### src/rtl/alu_issue_if.sv
// ---------------------------------------------------------------------------
// alu_issue_if
// Purpose : bundles the instruction handshake, the ALU operand/result bus and
//           the status/debug signals of alu_issue_stage into one interface.
// Signals :
//   in_valid/in_ready             instruction handshake
//   in_op/in_rd/in_rs/in_rt/in_imm instruction fields
//   alu_a/alu_b/alu_op            registered operands and opcode to the ALU
//   alu_result                    combinational ALU output
//   done                          one-cycle retire pulse
//   illegal                       sticky illegal-opcode flag
//   dbg_addr/dbg_data             combinational register-file read port
// Modports: slave  - the issue stage
//           master - producer / ALU / debug side (the environment)
// ---------------------------------------------------------------------------
interface alu_issue_if #(
   parameter int DW  = 16,
   parameter int AW  = 3,
   parameter int OPW = 5
) ();
   logic           in_valid;
   logic           in_ready;
   logic [OPW-1:0] in_op;
   logic [AW-1:0]  in_rd;
   logic [AW-1:0]  in_rs;
   logic [AW-1:0]  in_rt;
   logic [DW-1:0]  in_imm;
   logic [DW-1:0]  alu_a;
   logic [DW-1:0]  alu_b;
   logic [OPW-1:0] alu_op;
   logic [DW-1:0]  alu_result;
   logic           done;
   logic           illegal;
   logic [AW-1:0]  dbg_addr;
   logic [DW-1:0]  dbg_data;

   modport slave (
      input  in_valid, in_op, in_rd, in_rs, in_rt, in_imm, alu_result, dbg_addr,
      output in_ready, alu_a, alu_b, alu_op, done, illegal, dbg_data
   );

   modport master (
      output in_valid, in_op, in_rd, in_rs, in_rt, in_imm, alu_result, dbg_addr,
      input  in_ready, alu_a, alu_b, alu_op, done, illegal, dbg_data
   );
endinterface

### src/rtl/alu_issue_stage.sv
// ---------------------------------------------------------------------------
// alu_issue_stage
// Purpose : operand-fetch / issue / write-back stage in front of a
//           combinational ALU. Holds a 2**AW x DW register file, accepts one
//           instruction per handshake, drives registered operands to the ALU
//           and writes the result back. One instruction in flight; three
//           cycles per instruction (IDLE -> EXEC -> DONE).
// Ports   :
//   clk  - rising-edge clock
//   rst  - asynchronous active-high reset
//   bus  - alu_issue_if.slave (handshake, ALU bus, done/illegal, debug read)
// Opcodes : 0x00 NOP, 0x01 ADD, 0x02 SUB, 0x03 AND, 0x04 OR, 0x05 XOR,
//           0x06 NOR, 0x1F LDI; 0x07..0x1E are illegal (sticky flag).
// Config  : REG0_ZERO_EN - when defined, R[0] is hard-wired to zero
//           (writes discarded, done still pulses).
//
//   state | meaning
//   ------+--------------------------------------------------------------
//   IDLE  | in_ready=1; handshake captures operands and decoded opcode
//   EXEC  | ALU operands valid; write-back of ALU result / imm at cycle end
//   DONE  | done=1; alu_op back to NOP; write-back visible on dbg_data
// ---------------------------------------------------------------------------
module alu_issue_stage #(
   parameter int DW  = 16,
   parameter int AW  = 3,
   parameter int OPW = 5
) (
   input  logic        clk,
   input  logic        rst,
   alu_issue_if.slave  bus
);

   localparam int NREG = 1 << AW;

   localparam logic [OPW-1:0] OP_NOP = OPW'(8'h00);
   localparam logic [OPW-1:0] OP_ADD = OPW'(8'h01);
   localparam logic [OPW-1:0] OP_NOR = OPW'(8'h06);
   localparam logic [OPW-1:0] OP_LDI = OPW'(8'h1F);

   typedef enum logic [1:0] {
      ST_IDLE = 2'd0,
      ST_EXEC = 2'd1,
      ST_DONE = 2'd2
   } state_t;

   // Write-back source chosen at issue so EXEC does not re-decode the opcode.
   typedef enum logic [1:0] {
      WB_NONE = 2'd0,
      WB_ALU  = 2'd1,
      WB_IMM  = 2'd2
   } wb_t;

   state_t         state_q, state_d;
   wb_t            wb_q,    wb_d;
   logic [DW-1:0]  rf_q [NREG];
   logic [DW-1:0]  rf_d [NREG];
   logic [DW-1:0]  alu_a_q,  alu_a_d;
   logic [DW-1:0]  alu_b_q,  alu_b_d;
   logic [OPW-1:0] alu_op_q, alu_op_d;
   logic [AW-1:0]  rd_q,     rd_d;
   logic [DW-1:0]  imm_q,    imm_d;
   logic           illegal_q, illegal_d;

   logic           handshake;
   logic           op_is_alu;
   logic           op_is_ldi;
   logic           op_is_nop;
   logic           rd_writable;

   assign handshake = bus.in_valid && (state_q == ST_IDLE);
   assign op_is_alu = (bus.in_op >= OP_ADD) && (bus.in_op <= OP_NOR);
   assign op_is_ldi = (bus.in_op == OP_LDI);
   assign op_is_nop = (bus.in_op == OP_NOP);

`ifdef REG0_ZERO_EN
   // R[0] never leaves its reset value, so every read of it returns zero.
   assign rd_writable = (rd_q != '0);
`else
   assign rd_writable = 1'b1;
`endif

   always_comb begin
      state_d   = state_q;
      wb_d      = wb_q;
      rf_d      = rf_q;
      alu_a_d   = alu_a_q;
      alu_b_d   = alu_b_q;
      alu_op_d  = alu_op_q;
      rd_d      = rd_q;
      imm_d     = imm_q;
      illegal_d = illegal_q;

      case (state_q)
         ST_IDLE: begin
            alu_op_d = OP_NOP;
            if (handshake) begin
               rd_d    = bus.in_rd;
               imm_d   = bus.in_imm;
               alu_a_d = rf_q[bus.in_rs];
               alu_b_d = rf_q[bus.in_rt];
               if (op_is_alu) begin
                  alu_op_d = bus.in_op;
                  wb_d     = WB_ALU;
               end else if (op_is_ldi) begin
                  wb_d     = WB_IMM;
               end else if (op_is_nop) begin
                  wb_d     = WB_NONE;
               end else begin
                  wb_d      = WB_NONE;
                  illegal_d = 1'b1;
               end
               state_d = ST_EXEC;
            end
         end

         ST_EXEC: begin
            if (rd_writable) begin
               if (wb_q == WB_ALU) begin
                  rf_d[rd_q] = bus.alu_result;
               end else if (wb_q == WB_IMM) begin
                  rf_d[rd_q] = imm_q;
               end
            end
            alu_op_d = OP_NOP;
            state_d  = ST_DONE;
         end

         ST_DONE: begin
            alu_op_d = OP_NOP;
            state_d  = ST_IDLE;
         end

         default: begin
            alu_op_d = OP_NOP;
            state_d  = ST_IDLE;
         end
      endcase
   end

   always_ff @(posedge clk or posedge rst) begin
      if (rst) begin
         state_q   <= ST_IDLE;
         wb_q      <= WB_NONE;
         alu_a_q   <= '0;
         alu_b_q   <= '0;
         alu_op_q  <= OP_NOP;
         rd_q      <= '0;
         imm_q     <= '0;
         illegal_q <= 1'b0;
         for (int i = 0; i < NREG; i++) begin
            rf_q[i] <= '0;
         end
      end else begin
         state_q   <= state_d;
         wb_q      <= wb_d;
         alu_a_q   <= alu_a_d;
         alu_b_q   <= alu_b_d;
         alu_op_q  <= alu_op_d;
         rd_q      <= rd_d;
         imm_q     <= imm_d;
         illegal_q <= illegal_d;
         for (int i = 0; i < NREG; i++) begin
            rf_q[i] <= rf_d[i];
         end
      end
   end

   assign bus.in_ready = (state_q == ST_IDLE);
   assign bus.done     = (state_q == ST_DONE);
   assign bus.alu_a    = alu_a_q;
   assign bus.alu_b    = alu_b_q;
   assign bus.alu_op   = alu_op_q;
   assign bus.illegal  = illegal_q;
   assign bus.dbg_data = rf_q[bus.dbg_addr];

endmodule

### src/flat_wrapper.sv
// flat-port wrapper written by rule: the top's interface ports become plain ports
module alu_issue_stage_flat 
#(
   parameter int DW  = 16,
   parameter int AW  = 3,
   parameter int OPW = 5
)
  (clk, rst, bus_in_valid, bus_in_op, bus_in_rd, bus_in_rs, bus_in_rt, bus_in_imm, bus_alu_result, bus_dbg_addr, bus_in_ready, bus_alu_a, bus_alu_b, bus_alu_op, bus_done, bus_illegal, bus_dbg_data);
  alu_issue_if #(.DW(DW), .AW(AW), .OPW(OPW)) bus_i ();
  input  logic clk;
  input  logic rst;
  input wire logic [$bits(bus_i.in_valid)-1:0] bus_in_valid;
  input wire logic [$bits(bus_i.in_op)-1:0] bus_in_op;
  input wire logic [$bits(bus_i.in_rd)-1:0] bus_in_rd;
  input wire logic [$bits(bus_i.in_rs)-1:0] bus_in_rs;
  input wire logic [$bits(bus_i.in_rt)-1:0] bus_in_rt;
  input wire logic [$bits(bus_i.in_imm)-1:0] bus_in_imm;
  input wire logic [$bits(bus_i.alu_result)-1:0] bus_alu_result;
  input wire logic [$bits(bus_i.dbg_addr)-1:0] bus_dbg_addr;
  output wire logic [$bits(bus_i.in_ready)-1:0] bus_in_ready;
  output wire logic [$bits(bus_i.alu_a)-1:0] bus_alu_a;
  output wire logic [$bits(bus_i.alu_b)-1:0] bus_alu_b;
  output wire logic [$bits(bus_i.alu_op)-1:0] bus_alu_op;
  output wire logic [$bits(bus_i.done)-1:0] bus_done;
  output wire logic [$bits(bus_i.illegal)-1:0] bus_illegal;
  output wire logic [$bits(bus_i.dbg_data)-1:0] bus_dbg_data;
  assign bus_i.in_valid = bus_in_valid;
  assign bus_i.in_op = bus_in_op;
  assign bus_i.in_rd = bus_in_rd;
  assign bus_i.in_rs = bus_in_rs;
  assign bus_i.in_rt = bus_in_rt;
  assign bus_i.in_imm = bus_in_imm;
  assign bus_i.alu_result = bus_alu_result;
  assign bus_i.dbg_addr = bus_dbg_addr;
  assign bus_in_ready = bus_i.in_ready;
  assign bus_alu_a = bus_i.alu_a;
  assign bus_alu_b = bus_i.alu_b;
  assign bus_alu_op = bus_i.alu_op;
  assign bus_done = bus_i.done;
  assign bus_illegal = bus_i.illegal;
  assign bus_dbg_data = bus_i.dbg_data;
  alu_issue_stage #(.DW(DW), .AW(AW), .OPW(OPW)) u_core (.clk(clk), .rst(rst), .bus(bus_i));
endmodule
### config.mk
export PLATFORM = ihp-sg13g2
export DESIGN_NAME = alu_issue_stage_flat
export DESIGN_NICKNAME = d
export VERILOG_FILES = /design/src/rtl/alu_issue_if.sv /design/src/rtl/alu_issue_stage.sv /design/src/flat_wrapper.sv
export SDC_FILE = /design/constraint.sdc
export NUM_CORES = 1
export LEC_CHECK = 0
export BUFFER_PORTS_ARGS = -buffer_cell sg13g2_buf_2
export CAP_MARGIN = 25
export CORE_UTILIZATION = 45
export DETAILED_ROUTE_END_ITERATION = 10
export PLACE_DENSITY_LB_ADDON = 0.2
export SLEW_MARGIN = 20
export SYNTH_ARGS = -nofsm -noshare
export SYNTH_HDL_FRONTEND = slang
export SYNTH_SLANG_ARGS = --single-unit
export TNS_END_PERCENT = 5
### constraint.sdc
create_clock -name clk -period 10.2 [get_ports clk]
set_input_delay 1.02 -clock clk [delete_from_list [all_inputs] [get_ports clk]]
set_output_delay 1.02 -clock clk [all_outputs]
set_load 0.02 [all_outputs]
**Word level (Yosys, flattened, before mapping)**

Cells that the tools add are included.
Widths: inputs -> output; s select.

- Flip-flop bits (word level): 189
- Input port bits: 52
- Output and inout port bits: 56
- Word-level logic and storage cells: 67

- Magnitude comparators: 7
- Equality and inequality tests: 6
- Mux-type cells: 22
- Bitwise logic cells: 7
- Reduce and logical (&&, ||, !) cells: 9

Operator list:

| operator | number |
|---|---|
| $bwmux 128 | 2 |
| $mux 128 | 2 |
| $bmux 16 s3 | 3 |
| $mux 16 | 7 |
| $demux 16 s3 | 1 |
| $ge 4x4->1 const B | 4 |
| $not 3->4 | 4 |
| $mux 5 | 3 |
| $mux 2 | 3 |
| $eq 5x5->1 const B | 1 |
| $ge 5x1->1 const B | 1 |
| $le 5x3->1 const B | 1 |
| $logic_not 5->1 | 1 |
| $reduce_and 5->1 | 1 |
| $eq 2x1->1 const B | 2 |
| $eq 2x2->1 const B | 2 |
| $lt 4x1->1 const B | 1 |
| $pmux 2 s2 | 1 |
| $reduce_and 2->1 | 2 |
| $logic_and 1x1->1 | 3 |
| $not 1->1 | 3 |
| $logic_not 2->1 | 1 |
| $ne 2x1->1 const B | 1 |
| $reduce_bool 2->1 | 1 |

**Longest topological paths before layout**

Gate-level depths: netlist of the first run.

- Depth in word-level cells: 8
- Depth in mapped cells: 6

**Least setup slack after synthesis of the first run**

Ideal clock, no wire load.

- Path type: input-to-output
- Start point: input bus_dbg_addr[0]
- End point: output bus_dbg_data[13]
- Arrival: 1.801 ns
- Data required time: 9.180 ns
- Setup slack: 7.379 ns
- Cell stages on the path: 4
- Buffers on the path: 2
- Path through: buf_2 -> buf_1 -> mux4_1 -> mux2_1

- Word-level cells in the longest chain between the ends: 4

RTL lines:

| what | RTL line | RTL |
|---|---|---|
| start, declared | flat_wrapper.sv:19 | `input wire logic [$bits(bus_i.dbg_addr)-1:0] bus_dbg_addr;` |
| $not 3->4 (implied by the code) | alu_issue_stage.sv:174 | `assign bus.dbg_data = rf_q[bus.dbg_addr];` |
| $bmux 16 s3 | alu_issue_stage.sv:174 |  |
| $mux 16 (implied by the code) (2 in series) | alu_issue_stage.sv:174 |  |
| end, declared | flat_wrapper.sv:26 | `output wire logic [$bits(bus_i.dbg_data)-1:0] bus_dbg_data;` |

No other way between the ends. The select of a mux whose other input is x is not followed.

**Worst setup path in the final report of the first run**

- Start point: input bus_dbg_addr[0]
- End point: output bus_dbg_data[0]

The elaborated chain is that of the path after synthesis.

==> reports/qor.yml, run 1 <==
status: "complete, but fails checks"
violations: "max-fanout violations"
cp_cell_sequence: "buf_2 > buf_1 > buf_1 > buf_1 > mux4_1 > mux2_1 > buf_2"
worstPathRequired_ps: 9180
tightest_slew_ps: 1120
yosys_register_bits: 187
drive_above_1_share_pct: 21.9
die_h_um: 241
drc: 0
syn2layout_area_growth_pct: 11.6
critical_path_class: "in2out"
dieArea_mm2: 0.0583
cpPeakStageDelay_ps: 340
antenna_found_initial: 0
synthCells: 704
endpoint_kind: "primary output"
avgSynthCellArea_um2: 27.2
placed_cells: 827
final_common_cell: "mux2_1"
htree_levels: 5
crit_slowest_cell: "buf_1"
clk_latency_ps: 380
dr.pass1.iters: 5
crit_fanout: 7
ant_nets: 0
clkTransAtPathRegs_ps: 30
coreArea_mm2: 0.0420
hpwlAfterDp_mm: 28.4
power_switching_uw: 665
gp_congestion: 0.485
synthDistinctLibCells: 23
cts.sinks: 187
die_x_um: 241
first_iter_violations: 291
ir_worst_vdd_uv: 3040
drv_cap: 0
io_buffer_count: 105
intPower_mw: 2.30
cts_buffers: 49
first_global_vias: 7127
rsz0062_at_grt: "no"
tns_ps: 0
hold_viol_final: 0
final_cell_mix: "mux2_1, dfrbpq_1, buf_2, buf_1, mux4_1"
slew_headroom_pct: 55.3
num_io_pins: 108
holdWs_ps: 285
grt_max_degree: 17
fin_crit_sh_pct: 36.3
routed_wl_mm: 38.0
drv_fanout: 1
antenna_cells: 0
startpoint_type: "input port"
start_util_pct: 45.6
postCtsSetupRepairBufs: 0
clock_path_buffers: 3
yosys.area.top_type_share_pct: 47.8
cts_tree: "done"
setup_violations: 0
final_nets: 930
finalClockSkew_ps: 8.27
postPlaceCellArea_mm2: 0.0199
sw_frac_of_total_pct: 22.4
p_leak_nw: 1450
netlist_area_mm2: 0.0192
final_cell_count_no_fill: 881
drt-wirelength-per-cell_um: 43.1
yosysWarningCount: 1
grt_pass1_wl_mm: 56.7
synth_seq_area_share_pct: 47.8
power_density_mw_per_mm2: 139
max_freq_mhz: 270
pwr-share-comb_pct: 23.1
pwr-share-clk_pct: 23.6
vias: 6403
cp_num_cells: 7
taps: 0
overflow: 0
final_area_mm2: 0.0214
cts-resized-gates: 0
critical_path_arrival_ps: 2680
path_delay_family: "buffers and inverters"
rows: 54
r2r_cells: 5
yosysTopAreaCell: "dfrbpq_1"
yosys-top-cells-area: "dfrbpq_1, mux2_1, mux4_1, mux2_2, buf_2"
worst-path-buf-inv: 5
cts_root_buf: "buf_8"
grt_usage_pct: 8.69
hold_depth: 1
slew_viol_final: 0
timing.critical_path.mode_cell: "buf_1"
avgViaCountPerCell: 7.27
hold_buffers: 0
post-route-min-period_ps: 3700
p_seq_share_pct: 53.2
hold_path.class: "reg2reg"
[cell usage after synthesis (all sizes together)]
library cell and instances:
a21o 1, and2 1, and3 5, buf 78
dfrbpq 187, inv 3, mux2 342, mux4 64
nand2 2, nand2b 4, nor2 2, nor2b 1
nor3 2, nor4 8, or2 2, tielo 1
xnor2 1
[registers in the layout, indices dropped and copies added, names as in the netlist]
signal              flops
u_core.bus.alu_a       16
u_core.rf_q           128
u_core.bus.alu_op       3
u_core.rd_q             3
u_core.wb_q             2
u_core.bus.alu_b       16
u_core.imm_q           16
u_core.bus.illegal      1
u_core.state_q          2
[layout make-up]
type	instances	area, um2
Tie cell	2	14.5
Inverter	3	16.3
Timing Repair Buffer	200	1640
Fill cell	2193	20600
Clock buffer	49	1500
Multi-Input combinational cell	435	9030
Clock inverter	5	27.2
Sequential cell	187	9160
[per-stage QoR]
| step | util [%] | power (mW) | setup slack, ps |
|---|---|---|---|
| 5_1_grt | 50.9 | 3.08 | 6450 |
| 3_3_place_gp | 47.3 | 2.25 | 6540 |
| 3_5_place_dp | 47.3 | 2.27 | 6530 |
| 2_1_floorplan | - | 2.07 | 5800 |
| 6_report | 50.9 | 2.97 | 6500 |
| 4_1_cts | 50.9 | 2.98 | 6530 |
[kinds of logic (layout without fill, tap and decap cells)]
group | Yosys count | count (layout) | share of synthesized area [%]
XOR/XNOR | 1 | 1 | 0.0757
AND/OR/NAND/NOR | 27 | 27 | 1.52
AO/OA/AOI/OAI | 1 | 1 | 0.0662
multiplexers | 406 | 406 | 45.4
other | 1 | 2 | 0.0378
buffers and inverters | 81 | 257 | 5.12
flip-flops | 187 | 187 | 47.8
[layer usage]
metal / part of all wire (%) / vias to the layer above / track usage, % / routed length [um]
Metal4: 0.95 / 0 / 0.00750 / 361
Metal3: 44 / 70 / 13.6 / 16700
Metal1: - / 3216 / - / -
Metal5: 0 / - / 0 / 0
Metal2: 55 / 3117 / 22.0 / 20900
[worst paths after layout]
kind / endpoint / start / slack [ps]
worst max-delay path: bus_dbg_data[0] / bus_dbg_addr[0] / 6500
worst min-delay path: u_core.bus.illegal / u_core.bus.illegal / 290
worst max register to register: u_core.rf_q[88] / u_core.wb_q[1] / 7830
worst min register to register: u_core.bus.illegal / u_core.bus.illegal / 290
max in group asynchronous: u_core.rf_q[99] / rst / 7520
min in group asynchronous: u_core.bus.alu_b[12] / rst / 1000
[power by group through the flow]
stage	Sequential (mW)	Combinational [mW]	Clock (mW)
final	1.58	0.686	0.701
after global routing	1.61	0.738	0.736
after CTS	1.58	0.693	0.706
after detailed placement	1.59	0.689	0
after global placement	1.57	0.675	0
after floorplan	1.56	0.512	0
(Power assumes the default switching activity.)
==> run 2, diff against run 1 <==
==> constraint.sdc (replaced) <==
create_clock -name clk -period 3.6 [get_ports clk]
set_input_delay 0.36 -clock clk [delete_from_list [all_inputs] [get_ports clk]]
set_output_delay 0.36 -clock clk [all_outputs]
set_load 0.02 [all_outputs]
==> run 2 against run 1 <==
The run still ends with max-fanout violations unresolved. Final area rose by 0.17%. Clock power rose to 2.8 times the previous value. Register-to-register slack got worse by 6100 ps. Critical path depth shrank 1. Utilization is 0.086 points higher. Global-route usage about the same. Flip-flop and latch count unchanged. First-iteration DRC count down 16%. Largest cell class unchanged. Largest power group unchanged.
==> reports/qor.yml, run 2 (same netlist as run 1, synthesis figures left out) <==
status: "complete, but fails checks"
violations: "max-fanout violations"
first_global_vias: 7147
fin_crit_sh_pct: 56.9
hold_viol_final: 0
avgViaCountPerCell: 7.23
antenna_found_initial: 0
slew_headroom_pct: 64.9
setup_violations: 0
gp_congestion: 0.490
max_freq_mhz: 488
start_util_pct: 45.6
drive_above_1_share_pct: 22.3
hpwlAfterDp_mm: 28.6
clock_path_buffers: 3
clkTransAtPathRegs_ps: 30
final_common_cell: "mux2_1"
taps: 0
final_area_mm2: 0.0214
power_density_mw_per_mm2: 392
final_cell_mix: "mux2_1, dfrbpq_1, buf_2, buf_1, mux4_1"
post-route-min-period_ps: 2050
grt_usage_pct: 8.69
htree_levels: 5
grt_max_degree: 17
die_h_um: 241
regMostFlops: "u_core.rf_q"
rows: 54
p_leak_nw: 1450
final_nets: 934
cts_tree: "done"
fin_ws_ps: 1550
hold_path.class: "in2reg"
die_x_um: 241
largest_reg_flops: 128
critical_path_arrival_ps: 1690
drv_cap: 0
finalClockSkew_ps: 7.01
overflow: 0
drc: 0
clk_latency_ps: 380
tightest_slew_ps: 881
ir_worst_vdd_uv: 2800
cts.sinks: 187
drv_fanout: 1
vias: 6398
syn2layout_area_growth_pct: 11.7
cts_root_buf: "buf_8"
drt-wirelength-per-cell_um: 42.9
cts_buffers: 49
rsz0062_at_grt: "no"
postCtsSetupRepairBufs: 0
io_buffer_count: 105
postPlaceCellArea_mm2: 0.0199
grt_pass1_wl_mm: 56.7
coreArea_mm2: 0.0420
routed_wl_mm: 38.0
dr.pass1.iters: 4
crit_fanout: 8
ant_nets: 0
startpoint_type: "input port"
antenna_cells: 0
first_iter_violations: 245
dieArea_mm2: 0.0583
slew_viol_final: 0
pre_cts_slack_ps: 1540
num_io_pins: 108
endpoint_kind: "primary output"
worstPathRequired_ps: 3240
critical_path_class: "in2out"
cts-resized-gates: 0
hold_buffers: 0
tns_ps: 0
==> run 2: changes by cell type in the layout (fill, tap and decap cells not counted) <==
cell,change
buf_1,+1
inv_1,-1
buf_2,+3
inv_2,+1
==> run 2: final cells by class <==
type	instances	area, um2
fill	2189	20600
sequential	187	9160
multi-input combinational	435	9030
timing repair buffer	204	1680
clock buffer	49	1500
clock inverter	5	27.2
inverter	3	18.1
tie	2	14.5
==> run 2: per-stage QoR <==
stage          total power, mW  instances  utilization (%)  hold WS (ps)
4_1_cts                   8.43        885             51.0           135
2_1_floorplan             5.85        705                -           299
3_5_place_dp              6.44        831             47.3           276
3_3_place_gp              6.37        831             47.3           272
6_report                  8.39        885             51.0           163
5_1_grt                   8.73        885             51.0           132
==> run 2: layer usage <==
metal	vias to the layer above	wire, um	share of wire (%)	track usage, %
Metal1	3232	-	-	-
Metal2	3098	20100	53	21.0
Metal3	68	17400	46	14.3
Metal4	0	513	1.4	0.0901
Metal5	-	0	0	0
==> run 2: power breakdown <==
part	switching, mW	total [mW]	internal, mW
logic	0.734	1.96	1.22
registers	0.484	4.46	3.97
clock network	0.655	1.98	1.32
==> run 2: worst paths after layout <==
| check | slack [ps] | to | cells past startpoint | start |
|---|---|---|---|---|
| worst min register to register | 290 | u_core.bus.illegal | 1 | u_core.bus.illegal |
| worst min-delay path | 160 | u_core.bus.alu_op[2] | 2 | bus_in_op[2] |
| worst max-delay path | 1550 | bus_dbg_data[5] | 6 | bus_dbg_addr[2] |
| min in group asynchronous | 360 | u_core.rf_q[74] | 3 | rst |
| max in group asynchronous | 2310 | u_core.rf_q[71] | 6 | rst |
| worst max register to register | 1720 | u_core.rf_q[33] | 5 | u_core.state_q[1] |
==> run 2: critical path, stage by stage <==
cell    delay, ps
buf_2         140
buf_1         310
buf_1         310
mux4_1        300
mux2_1        160
buf_2         110
==> run 3, diff against run 2 <==
==> constraint.sdc (replaced) <==
create_clock -name clk -period 1.8 [get_ports clk]
set_input_delay 0.18 -clock clk [delete_from_list [all_inputs] [get_ports clk]]
set_output_delay 0.18 -clock clk [all_outputs]
set_load 0.02 [all_outputs]
==> run 3 against run 2 <==
The run still ends with max-fanout violations unresolved. Wire length increased by 3.8%. Clock power increased by 100%. Via count increased by 2.8%. First-iteration DRC count increased by 32%. Combinational power increased by 100%. Total power increased by 100%. Register-to-register slack got worse by 1400 ps. Final area increased by 2.8%. Count of clock-buffer cells in the layout unchanged. Critical path depth decreased by 1. Global-route usage increased by 0.43 points. Sequential share of layout area decreased by 1.2 points. Largest power group unchanged.
==> reports/qor.yml, run 3 (same netlist as run 1, synthesis figures left out) <==
status: "complete, but fails checks"
violations: "max-fanout violations"
num_io_pins: 108
drv_cap: 0
holdWs_ps: 41.2
rsz0062_at_grt: "no"
drt-wirelength-per-cell_um: 42.9
worstPathRequired_ps: 2050
cts-resized-gates: 0
p_leak_nw: 1430
hold_buffers: 20
drive_above_1_share_pct: 25.0
drc: 0
taps: 0
dieArea_mm2: 0.0583
hpwlAfterDp_mm: 29.1
first_global_vias: 7328
drv_fanout: 1
fin_crit_sh_pct: 83.4
cpPeakStageDelay_ps: 310
num-fill-cells: 2131
final_cell_mix: "mux2_1, dfrbpq_1, buf_2, buf_1, mux4_1"
antenna_found_initial: 0
post-route-min-period_ps: 1500
tns_ps: 0
final_nets: 968
setup_violations: 0
grt_max_degree: 17
routed_wl_mm: 39.4
slew_headroom_pct: 79.5
crit_slowest_cell: "nor4_1"
antenna_cells: 0
die_h_um: 241
first_iter_violations: 323
ir_worst_vdd_uv: 7030
io_buffer_count: 105
power_density_mw_per_mm2: 765
clk_latency_ps: 370
grt_pass1_wl_mm: 59.7
start_util_pct: 45.6
gp_congestion: 0.485
slew_viol_final: 0
cp_cell_sequence: "xnor2_1 > nor4_1 > buf_1 > buf_2 > mux2_2"
cts_tree: "done"
finalClockSkew_ps: 6.15
multi_input_area_mm2: 0.00903
clock_path_buffers: 3
crit_fanout: 8
hold_path.class: "in2reg"
seqCellArea_mm2: 0.00916
overflow: 0
rows: 54
ant_nets: 0
cts.sinks: 187
critical_path_class: "reg2reg"
syn2layout_area_growth_pct: 14.9
startpoint_type: "flip-flop"
final_common_cell: "mux2_1"
hold_viol_final: 0
coreArea_mm2: 0.0420
dr.pass1.iters: 4
regMostFlops: "u_core.rf_q"
tightest_slew_ps: 515
grt_usage_pct: 9.12
vias: 6578
die_x_um: 241
postCtsSetupRepairBufs: 0
max_freq_mhz: 666
avgViaCountPerCell: 7.16
clkTransAtPathRegs_ps: 30
largest_reg_flops: 128
critical_path_arrival_ps: 1750
htree_levels: 5
cts_buffers: 49
cts_root_buf: "buf_8"
endpoint_kind: "flip-flop"
## run 3: cell types whose count changed in the layout (fill, tap and decap cells not counted), sizes merged
cell and delta:
dlygate4sd3 +20, buf +14
## run 3: final cells by class
type | instances | share of cell area, %
flip-flops and latches | 187 | 41.6
clock inverters | 5 | 0.123
tie cells | 2 | 0.0659
multi-input cells | 435 | 41.0
clock buffers | 49 | 6.82
repair buffers | 238 | 10.4
inverters | 3 | 0.0988
## run 3: layer usage
| metal | vias up | GRT usage (%) | wire, um |
|---|---|---|---|
| Metal1 | 3303 | - | - |
| Metal4 | 2 | 0.120 | 532 |
| Metal2 | 3197 | 22.8 | 21600 |
| Metal5 | - | 0 | 2 |
| Metal3 | 76 | 14.5 | 17300 |
## run 3: critical path, delay by kind of cell, from the launching register on
family                    cells  cell delay [ps]
buffers and inverters         2              410
and+or+nand+nor               1              310
xor gates and xnor gates      1              250
DFF                           1              190
muxes                         1              210
## run 3: worst paths after layout
| path | from | end | slack, ps | cells after the start |
|---|---|---|---|---|
| worst min register to register | u_core.bus.illegal | u_core.bus.illegal | 290 | 1 |
| worst min-delay path | bus_in_imm[7] | u_core.imm_q[7] | 40 | 2 |
| min in group asynchronous | rst | u_core.imm_q[11] | 180 | 3 |
| worst max register to register | u_core.wb_q[1] | u_core.rf_q[43] | 300 | 5 |
| max in group asynchronous | rst | u_core.rf_q[94] | 1130 | 5 |
| worst max-delay path | u_core.wb_q[1] | u_core.rf_q[43] | 300 | 5 |
## run 3: per-stage QoR
| stage | util, % | power, mW | setup slack, ps | instance area [um2] | std cells |
|---|---|---|---|---|---|
| after global routing | 52.4 | 17.5 | 233 | 22000 | 919 |
| after global placement | 48.0 | 12.8 | 396 | 20200 | 845 |
| final | 52.4 | 16.9 | 299 | 22000 | 919 |
| after floorplan | - | 11.7 | 593 | 19200 | 705 |
| after detailed placement | 48.0 | 12.9 | 351 | 20200 | 845 |
| after CTS | 52.4 | 16.9 | 343 | 22000 | 919 |
## run 3: report_power, final
part / internal [mW] / switching [mW]
Sequential: 7.95 / 0.986
Clock: 2.65 / 1.33
Combinational: 2.49 / 1.47
Total: 13.1 / 3.78
